File: src/rtl/hash_pkg.sv
// rtl/hash_pkg.sv - shared constants, FSM state type and nibble-to-ASCII helper for the digest path
package hash_pkg;

   localparam int N_H = 8;
   localparam int H_W = 8;

   typedef enum logic {
      IDLE = 1'b0,
      SEND = 1'b1
   } state_t;

   // Lowercase hex digit: 0-9 -> 8'h30-8'h39, a-f -> 8'h61-8'h66
   function automatic logic [7:0] hex_char(input logic [3:0] nib);
      logic [7:0] wide;
      wide = {4'h0, nib};
      return (nib < 4'd10) ? (8'h30 + wide) : (8'h57 + wide);
   endfunction

endpackage

File: src/rtl/hex_nibble_enc.sv
// rtl/hex_nibble_enc.sv - combinational 4-bit nibble to lowercase ASCII hex character
module hex_nibble_enc
   import hash_pkg::*;
(
   input  logic [3:0] nibble,
   output logic [7:0] ascii
);

   assign ascii = hex_char(nibble);

endmodule

File: src/rtl/digest_serializer.sv
// rtl/digest_serializer.sv - snapshots the hash words on start and streams them out one beat per handshake (DIGEST_HEX_ASCII_EN selects ASCII hex output)
module digest_serializer
   import hash_pkg::*;
#(
   parameter  int N_WORDS = N_H,
   parameter  int WORD_W  = H_W,
   localparam int IDX_W   = (N_WORDS > 1) ? $clog2(N_WORDS) : 1,
`ifdef DIGEST_HEX_ASCII_EN
   localparam int OUT_W   = 8
`else
   localparam int OUT_W   = WORD_W
`endif
)(
   input  logic              clk,
   input  logic              reset_n,
   input  logic              start,
   input  logic [WORD_W-1:0] H_in [0:N_WORDS-1],
   output logic              busy,
   output logic              done,
   output logic              out_valid,
   input  logic              out_ready,
   output logic [OUT_W-1:0]  out_data,
   output logic              out_last,
   output logic [IDX_W-1:0]  out_idx
);

   state_t            state_q;
   state_t            state_d;
   logic [WORD_W-1:0] snap_q [0:N_WORDS-1];
   logic [IDX_W-1:0]  word_idx_q;
   logic              done_q;
   logic              last_char;
   logic              last_beat;
   logic              accept;
   logic [WORD_W-1:0] cur_word;

   assign cur_word  = snap_q[word_idx_q];
   assign accept    = (state_q == SEND) && out_ready;
   assign last_beat = (word_idx_q == IDX_W'(N_WORDS - 1)) && last_char;

`ifdef DIGEST_HEX_ASCII_EN
   localparam int N_CHARS = WORD_W / 4;
   localparam int CH_W    = (N_CHARS > 1) ? $clog2(N_CHARS) : 1;

   logic [CH_W-1:0] char_idx_q;
   logic [3:0]      nibble;
   logic [7:0]      ascii;

   assign last_char = (char_idx_q == CH_W'(N_CHARS - 1));

   // Characters go out most-significant nibble first
   always_comb begin
      nibble = cur_word[(N_CHARS - 1 - int'(char_idx_q)) * 4 +: 4];
   end

   hex_nibble_enc u_hex_nibble_enc (
      .nibble (nibble),
      .ascii  (ascii)
   );

   // Character position within the current word; wraps at each word boundary
   always_ff @(posedge clk or negedge reset_n) begin
      if (!reset_n) begin
         char_idx_q <= '0;
      end else if (state_q == IDLE && start) begin
         char_idx_q <= '0;
      end else if (accept) begin
         char_idx_q <= last_char ? '0 : char_idx_q + 1'b1;
      end
   end

   assign out_data = out_valid ? ascii : '0;
`else
   assign last_char = 1'b1;
   assign out_data  = out_valid ? cur_word : '0;
`endif

   // State register
   always_ff @(posedge clk or negedge reset_n) begin
      if (!reset_n) state_q <= IDLE;
      else          state_q <= state_d;
   end

   // Next state and stream-side status; start is only looked at in IDLE
   always_comb begin
      state_d   = state_q;
      busy      = 1'b0;
      out_valid = 1'b0;
      case (state_q)
         IDLE: begin
            if (start) state_d = SEND;
         end
         SEND: begin
            busy      = 1'b1;
            out_valid = 1'b1;
            if (out_ready && last_beat) state_d = IDLE;
         end
         default: state_d = IDLE;
      endcase
   end

   // Snapshot capture, word counter and the end-of-digest pulse
   always_ff @(posedge clk or negedge reset_n) begin
      if (!reset_n) begin
         for (int i = 0; i < N_WORDS; i++) snap_q[i] <= '0;
         word_idx_q <= '0;
         done_q     <= 1'b0;
      end else begin
         done_q <= accept && last_beat;
         if (state_q == IDLE && start) begin
            snap_q     <= H_in;
            word_idx_q <= '0;
         end else if (accept && last_char) begin
            word_idx_q <= last_beat ? '0 : word_idx_q + 1'b1;
         end
      end
   end

   assign done     = done_q;
   assign out_idx  = word_idx_q;
   assign out_last = out_valid && last_beat;

endmodule
File: config.mk
export PLATFORM = ihp-sg13g2
export DESIGN_NAME = digest_serializer
export DESIGN_NICKNAME = d
export VERILOG_FILES = /design/src/rtl/hash_pkg.sv /design/src/rtl/hex_nibble_enc.sv /design/src/rtl/digest_serializer.sv
export SDC_FILE = /design/constraint.sdc
export NUM_CORES = 1
export LEC_CHECK = 0
export BUFFER_PORTS_ARGS = -buffer_cell sg13g2_buf_2
export CAP_MARGIN = 15
export CORE_UTILIZATION = 51
export CTS_CLUSTER_DIAMETER = 120
export DETAILED_ROUTE_END_ITERATION = 8
export PLACE_DENSITY = 0.82
export SYNTH_ARGS = -nofsm -noshare
export SYNTH_HDL_FRONTEND = slang
export SYNTH_SLANG_ARGS = --single-unit
File: constraint.sdc
create_clock -name clk -period 1.05 [get_ports clk]
set_input_delay 0.315 -clock clk [delete_from_list [all_inputs] [get_ports clk]]
set_output_delay 0.315 -clock clk [all_outputs]
set_load 0.05 [all_outputs]
==> results.toml, run 1 <==
[clocking]
h-tree-depth = 4
clock_latency_ns = 0.33
cts_buffer_depth = 2
root_buffer = "buf_4"
cts_tree = "built"
cts_hold_buf = 0
clock_sinks = 69
path_clk_slew_ns = 0.03
cts_buffers = 17

[floorplanning]
die_y_um = 142.4
coreArea_um2 = 11330
dieArea_um2 = 20280
rows = 28
start_util = 0.5192
ios = 83
num_tap_cells = 0
die_w_um = 142.4

[logic_synthesis]
syn_avg_cell_area_um2 = 28.28
synth_top_area_cell = "dfrbpq_1"
synthTopCellsByArea = "dfrbpq_1 57%, mux2_1 20%, mux4_1 10%, buf_8 4.0%, buf_16 1.5%"
synth_nets = 276
ys.flop_type = "dfrbpq_1"
yosysWarnings = 1
synth_area_um2 = 5882
netlist.area_leader.share = 0.5746
synth-seq-area-share = 0.5746
ys_types = 19
synth_seq_cells = 69
synth_cells = 208

[timing]
tns_ns = -3.791
slew-limit-headroom = 0.9132
hold_viol_final = 0
fin_crit_ns = 1.448
slew_viol_final = 0
setup_viol = 13
clock_skew_ns = 0.002977
rsz0062_at_grt = "true"
tightestPinTransition_ns = 0.2175
fmax_mhz = 690.4
post-route-period-util = 1.379
fin_ws_ns = -0.3984
drv_fanout = 1

[global_route]
grt_max_degree = 17
grt_pass1_wl_um = 16810
grt_overflow = 0
grt_pass1_vias = 2475
track_usage = 0.07771
antenna_found_initial = 0

[status]
outcome = "finished with violations"
violations = "max-fanout violations, negative setup slack"

[critical_path]
cpMaxStageDelayCell = "dfrbpq_2"
worst-path-max-fanout = 6
crit_top_cell = "buf_8"
path_class = "reg2out"
arrival_ns = 1.13
critPathCaptureType = "output port"
cp_slowest_stage_delay_ns = 0.22
crit_path_cell_trace = "buf_8, mux4_1, nand2b_1, a21oi_2, buf_8"
startpoint_type = "register"
required_ns = 0.73
ff2ff_path_depth = 6

[detailed_routing]
wire_per_inst_um = 30.20
vias = 2050
wl_um = 10690
drtIter0Drc = 60
via_per_inst = 5.791
drtAntennaViolNets = 0
first_pass_iters = 4
route.detailed.drc = 0

[placement]
place.gp.congestion = 0.5833
dpl.hpwl_um = 8424
post-place-ws_ns = -0.2375
io_buffers = 82

[cells_and_area]
area_growth_pct = 31.31
drive_above_1_share = 0.4237
fin_nets = 413
antenna_cells = 0

[hold_path]
hold_path_depth = 2
hold_path.class = "in2reg"

[pwr]
peakVddDrop_mv = 26.27
p_leak_nw = 298.9
p_per_area_nw_per_um2 = 1560

[run]
drv_cap = 0
path summary, 6_finish.rpt:
path,end,slack [ns],from
max,out_data[0],-0.40,out_idx[1]
min,snap_q[22],0.17,H_in[22]
max reg2reg,snap_q[37],0.04,state_q
min reg2reg,snap_q[36],0.32,snap_q[36]
max in group asynchronous,snap_q[51],0.52,reset_n
min in group asynchronous,snap_q[38],0.24,reset_n
power breakdown:
part           switching (W)  total (W)  internal [W]
registers           0.000529    0.00579       0.00526
clock network       0.000708    0.00189       0.00118
logic                0.00175    0.00437       0.00262
total                0.00298     0.0120       0.00906
layout make-up:
cell class | count | area (µm²)
sequential | 69 | 3386
fill | 491 | 3605
multi-input combinational | 122 | 2224
clock inverter | 11 | 59.88
inverter | 3 | 18.14
clock buffer | 17 | 391.9
timing repair buffer | 132 | 1644
worst max-delay path, delay by kind of cell (launching register included):
kind | cells | cell delay, ns
flip-flops | 1 | 0.22
multiplexers | 1 | 0.20
AND/OR/NAND/NOR | 1 | 0.07
buffers and inverters | 2 | 0.21
AO/OA/AOI/OAI | 1 | 0.10
per-stage QoR:
stage	area, µm²	util	cells	hold WS [ns]	total power, W
3_5_place_dp	6940	0.6126	321	0.3103	0.009501
5_1_grt	7724	0.6818	354	0.1435	0.01259
6_report	7724	0.6818	354	0.1741	0.01205
4_1_cts	7666	0.6767	349	0.1619	0.01207
2_1_floorplan	5969	-	208	0.2985	0.008564
3_3_place_gp	6933	0.6119	320	0.3103	0.009442
kinds of logic after synthesis:
kind of cell,Yosys count,share of synthesized area
buf+inv,17,0.06076
simple gates,28,0.04072
compound gates,14,0.02283
mux,80,0.3010
flops,69,0.5746
cell usage in the layout (no fill, tap or decap):
cell type  count
nor2b_1        1
mux4_1        16
nor3_2         1
o21ai_1        3
inv_2          1
nor2b_2        1
a21o_1         2
nand2_2        9
buf_1         22
nor2_1         2
mux2_1        64
nor3_1         2
nand3_1        1
buf_16         2
a21oi_2        8
dfrbpq_2       3
dfrbpq_1      66
buf_8         43
nand2_1        2
a21oi_1        1
inv_1         13
nand2b_1       8
buf_2         77
nand4_1        1
buf_4          5
synthesized netlist by cell type (3+ instances only):
master     n
dfrbpq_1  69
nand2_1   10
nor3_1     3
mux2_1    64
o21ai_1    3
nand2b_1   8
a21oi_1    9
mux4_1    16
inv_1      3
buf_8     10
what timing repair did:
action,CTS,global route
resized for setup,36,4
endpoints found under the setup margin,21,16
pin swaps,1,2
hold endpoints to repair,0,0
setup buffers,0,5
routing by layer:
layer	vias to the layer above	routed length, µm	global-route usage
Metal3	16	4652	0.1230
Metal1	1117	-	-
Metal5	-	0	0
Metal2	917	5951	0.1959
Metal4	0	86	0
flip-flops by register name (all words and copies together), names as in the netlist:
name     flops
snap_q      64
out_idx      3
done         1
state_q      1
(Power assumes the default switching activity.)
==> run 2, diff against run 1 <==
==> constraint.sdc (replaced) <==
create_clock -name clk -period 1.8 [get_ports clk]
set_input_delay 0.54 -clock clk [delete_from_list [all_inputs] [get_ports clk]]
set_output_delay 0.54 -clock clk [all_outputs]
set_load 0.05 [all_outputs]
==> results.toml, run 2 (synthesis gave the netlist of run 1 again) <==
[pwr]
p_leak_nw = 313.4
p_per_area_nw_per_um2 = 908.7
p_seq_frac = 0.522
p_sw_frac = 0.2475
peakVddDrop_mv = 7.079
power_switching_w = 0.001593
combPwrFrac = 0.305
pwr-share-clk = 0.172
p_int_w = 0.004843

[timing]
drv_fanout = 1
setup_viol = 0
post-route-period-util = 0.9636
slew_viol_final = 0
tightestPinTransition_ns = 0.2219
rsz0062_at_grt = "true"
slew-limit-headroom = 0.9115
hold_viol_final = 0
clock_skew_ns = 0.002166
fmax_mhz = 576.5
fin_ws_ns = 0.06553
fin_crit_ns = 1.734

[clocking]
h-tree-depth = 4
path_clk_slew_ns = 0.03
cts_buffers = 17
clock_sinks = 69
root_buffer = "buf_4"
cts_buffer_depth = 2
cts_tree = "built"
clock_latency_ns = 0.33
cts_hold_buf = 0

[global_route]
grt_pass1_vias = 2218
track_usage = 0.07449
antenna_found_initial = 0
grt_overflow = 0
grt_max_degree = 17
grt_pass1_wl_um = 15820

[cells_and_area]
final_cells = 339
area_growth_pct = 20.42
mostFrequentLayoutCell = "buf_2"
multi_input_area_um2 = 2152
regArea_um2 = 3384
largest-register = "snap_q"
utilization = 0.6252
n_fill_cell = 568
largest_reg_flops = 64
final_area_um2 = 7083
final_cell_mix = "85 x buf_2, 67 x dfrbpq_1, 64 x mux2_1"
antenna_cells = 0
fin_nets = 398
drive_above_1_share = 0.3392

[critical_path]
r2r-start = "state_q"
required_ns = 1.26
arrival_ns = 1.19
path_class = "reg2out"
reg2reg_slack_ns = 0.63
startpoint_type = "register"
r2r_end = "snap_q[62]"
critPathCaptureType = "output port"
ff2ff_path_depth = 5
worst-path-max-fanout = 8

[placement]
place.gp.congestion = 0.5193
placed_cell_area_um2 = 6561
post-place-ws_ns = 0.2581
io_buffers = 82
dpl.hpwl_um = 8425
dp_cells = 311

[run]
drv_cap = 0

[status]
violations = "max-fanout violations"
outcome = "finished with violations"

[floorplanning]
ios = 83
start_util = 0.5192
die_y_um = 142.4
num_tap_cells = 0
die_w_um = 142.4
dieArea_um2 = 20280
rows = 28
coreArea_um2 = 11330

[detailed_routing]
first_pass_iters = 4
wl_um = 10490
via_per_inst = 5.923
drtAntennaViolNets = 0
wire_per_inst_um = 30.96
drtIter0Drc = 135
route.detailed.drc = 0
vias = 2008

[hold_path]
hold_path_end = "snap_q[10]"
hold_path.class = "reg2reg"
hold_path_depth = 1
hold_path.startpoint = "snap_q[10]"
[run 2: changes by cell type in the layout (fill, tap and decap cells not counted), sizes merged]
cell | previous run | this run
buf | 149 | 134
[run 2: layout make-up]
cell class | instances | area share
clock buffer | 17 | 0.05533
sequential | 69 | 0.4777
timing repair buffer | 117 | 0.1524
inverter | 3 | 0.002305
clock inverter | 11 | 0.008453
multi-input combinational | 122 | 0.3038
[run 2: worst max path at each step]
stage                           from          end  slack [ns]  cells after the start
final                     out_idx[1]  out_data[5]        0.07                      5
after detailed placement  out_idx[1]  out_data[2]        0.26                      5
after global placement    out_idx[1]     out_last        0.28                      5
after CTS                 out_idx[2]  out_data[2]       -0.02                      5
after global routing      out_idx[1]  out_data[0]      -0.004                      5
after floorplan           out_idx[1]     out_last        0.11                      4
[run 2: power by group through the flow]
stage	clock network (W)	logic [W]	registers, W
finish	0.00111	0.00197	0.00336
global route	0.00119	0.00210	0.00343
CTS	0.00112	0.00195	0.00337
detailed placement	0	0.00192	0.00339
global placement	0	0.00189	0.00336
floorplan	0	0.00159	0.00331
[run 2: repair_timing]
action / CTS / global route
endpoints found under the setup margin: 9 / 8
setup buffers: 0 / 0
gates resized for setup: 7 / 7
[run 2: per-layer routing]
| layer | wire length, µm | GRT usage | share of wire | vias to the layer above |
|---|---|---|---|---|
| Metal2 | 5956 | 0.1999 | 0.57 | 898 |
| Metal4 | 205 | 0 | 0.020 | 0 |
| Metal1 | - | - | - | 1096 |
| Metal3 | 4332 | 0.1086 | 0.41 | 14 |
| Metal5 | 0 | 0 | 0 | - |
[run 2: worst max-delay path, cell delays in order, from the launching register on]
cell and delay, ns:
dfrbpq_2 0.21, buf_8 0.10, mux4_1 0.20, nand2b_1 0.06, a21oi_1 0.11, buf_2 0.17
[run 2: stage by stage]
step | setup TNS [ns] | power, W | hold WS (ns)
6_report | 0 | 0.006437 | 0.3157
5_1_grt | -0.004222 | 0.006717 | 0.3273
4_1_cts | -0.05101 | 0.006444 | 0.3199
3_5_place_dp | 0 | 0.005303 | 0.3109
3_3_place_gp | 0 | 0.005250 | 0.3083
2_1_floorplan | 0 | 0.004900 | 0.2985
==> run 3, diff against run 2 <==
==> constraint.sdc (replaced) <==
create_clock -name clk -period 1.8 [get_ports clk]
set_input_delay 0.36 -clock clk [delete_from_list [all_inputs] [get_ports clk]]
set_output_delay 0.36 -clock clk [all_outputs]
set_load 0.05 [all_outputs]
==> results.toml, run 3 (synthesis gave the netlist of run 1 again) <==
[global_route]
gr-usage-metal3 = 0.1112
track_usage = 0.07403
antenna_found_initial = 0
grt_pass1_vias = 2307
grt_pass1_wl_um = 16010
grt_overflow = 0
grt_max_degree = 17
use_metal2 = 0.1943
top_usage_layer = "Metal2"
metal4_usage = 0

[cells_and_area]
regArea_um2 = 3380
area_growth_pct = 19.59
utilization = 0.6209
fin_nets = 398
antenna_cells = 0
multi_input_area_um2 = 2145
final_area_um2 = 7034
largest-register = "snap_q"
largest_reg_flops = 64
n_fill_cell = 557
drive_above_1_share = 0.3127
mostFrequentLayoutCell = "buf_2"
final_cell_mix = "84 x buf_2, 69 x dfrbpq_1, 64 x mux2_1"

[floorplanning]
die_w_um = 142.4
rows = 28
num_tap_cells = 0
ios = 83
coreArea_um2 = 11330
die_y_um = 142.4
dieArea_um2 = 20280
start_util = 0.5192

[critical_path]
critPathBufInv = 2
arrival_ns = 1.35
crit_path_cell_trace = "buf_2, mux4_1, nand2_1, a21oi_1, buf_2"
worst-path-max-fanout = 8
cp_slowest_stage_delay_ns = 0.34
critPathCaptureType = "output port"
crit_top_cell = "buf_2"
reg2reg_slack_ns = 0.57
path_class = "reg2out"
startpoint_type = "register"
cpMaxStageDelayCell = "dfrbpq_1"
required_ns = 1.44
cp_top_family = "flip-flops"

[timing]
setup_viol = 0
hold_viol_final = 0
tightestPinTransition_ns = 0.2563
drv_fanout = 1
fmax_mhz = 584.1
slew_viol_final = 0
slew-limit-headroom = 0.8978
tns_ns = 0
whs_ns = 0.2120
post-route-period-util = 0.9511
fin_crit_ns = 1.712
clock_skew_ns = 0.005957
rsz0062_at_grt = "false"

[detailed_routing]
drtAntennaViolNets = 0
vias = 1995
first_pass_iters = 4
route.detailed.drc = 0
wire_per_inst_um = 30.63
drtIter0Drc = 106
via_per_inst = 5.885
wl_um = 10380

[clocking]
cts_tree = "built"
cts_buffers = 17
cts_setup_buffers = 0
clock_sinks = 69
clock_latency_ns = 0.33
cts_resized = 0
cts_hold_buf = 0
root_buffer = "buf_4"
path_clk_slew_ns = 0.03
h-tree-depth = 4
cts_buffer_depth = 2

[status]
violations = "max-fanout violations"
outcome = "finished with violations"

[placement]
io_buffers = 82
place.gp.congestion = 0.5237
dpl.hpwl_um = 8230
placed_cell_area_um2 = 6583

[run]
drv_cap = 0

[pwr]
p_leak_nw = 319.0
p_per_area_nw_per_um2 = 909.5
peakVddDrop_mv = 8.004

[hold_path]
hold_path.class = "in2reg"
run 3: final cells by class:
cell class / instances / area share
timing repair buffer: 117 / 0.1481
inverter: 3 / 0.002321
clock inverter: 11 / 0.008512
multi-input combinational: 122 / 0.3049
clock buffer: 17 / 0.05571
sequential: 69 / 0.4805
run 3: per-stage QoR:
| step | setup slack (ns) | std cells | total power (W) |
|---|---|---|---|
| final | 0.08806 | 339 | 0.006398 |
| after global routing | 0.005323 | 339 | 0.006688 |
| after global placement | 0.4547 | 311 | 0.005280 |
| after detailed placement | 0.4312 | 311 | 0.005326 |
| after floorplan | 0.2851 | 208 | 0.004900 |
| after CTS | 0.06885 | 339 | 0.006448 |
run 3: worst paths after layout:
check,start,to,cells after the start
worst max-delay path,out_idx[1],out_data[5],5
worst min-delay path,H_in[40],snap_q[40],2
worst max register to register,state_q,snap_q[30],5
worst min register to register,snap_q[9],snap_q[9],1
max in group asynchronous,reset_n,snap_q[63],3
min in group asynchronous,reset_n,snap_q[45],2
run 3: power by group:
part           total (W)  switching (W)  internal, W
Sequential       0.00335       0.000288      0.00306
Combinational    0.00194       0.000878      0.00106
Clock            0.00111       0.000421     0.000687
Total            0.00640        0.00159      0.00481
run 3: routing by layer:
layer,up-vias,routed length (µm)
Metal1,1082,-
Metal5,-,0
Metal3,31,4374
Metal4,0,152
Metal2,882,5856
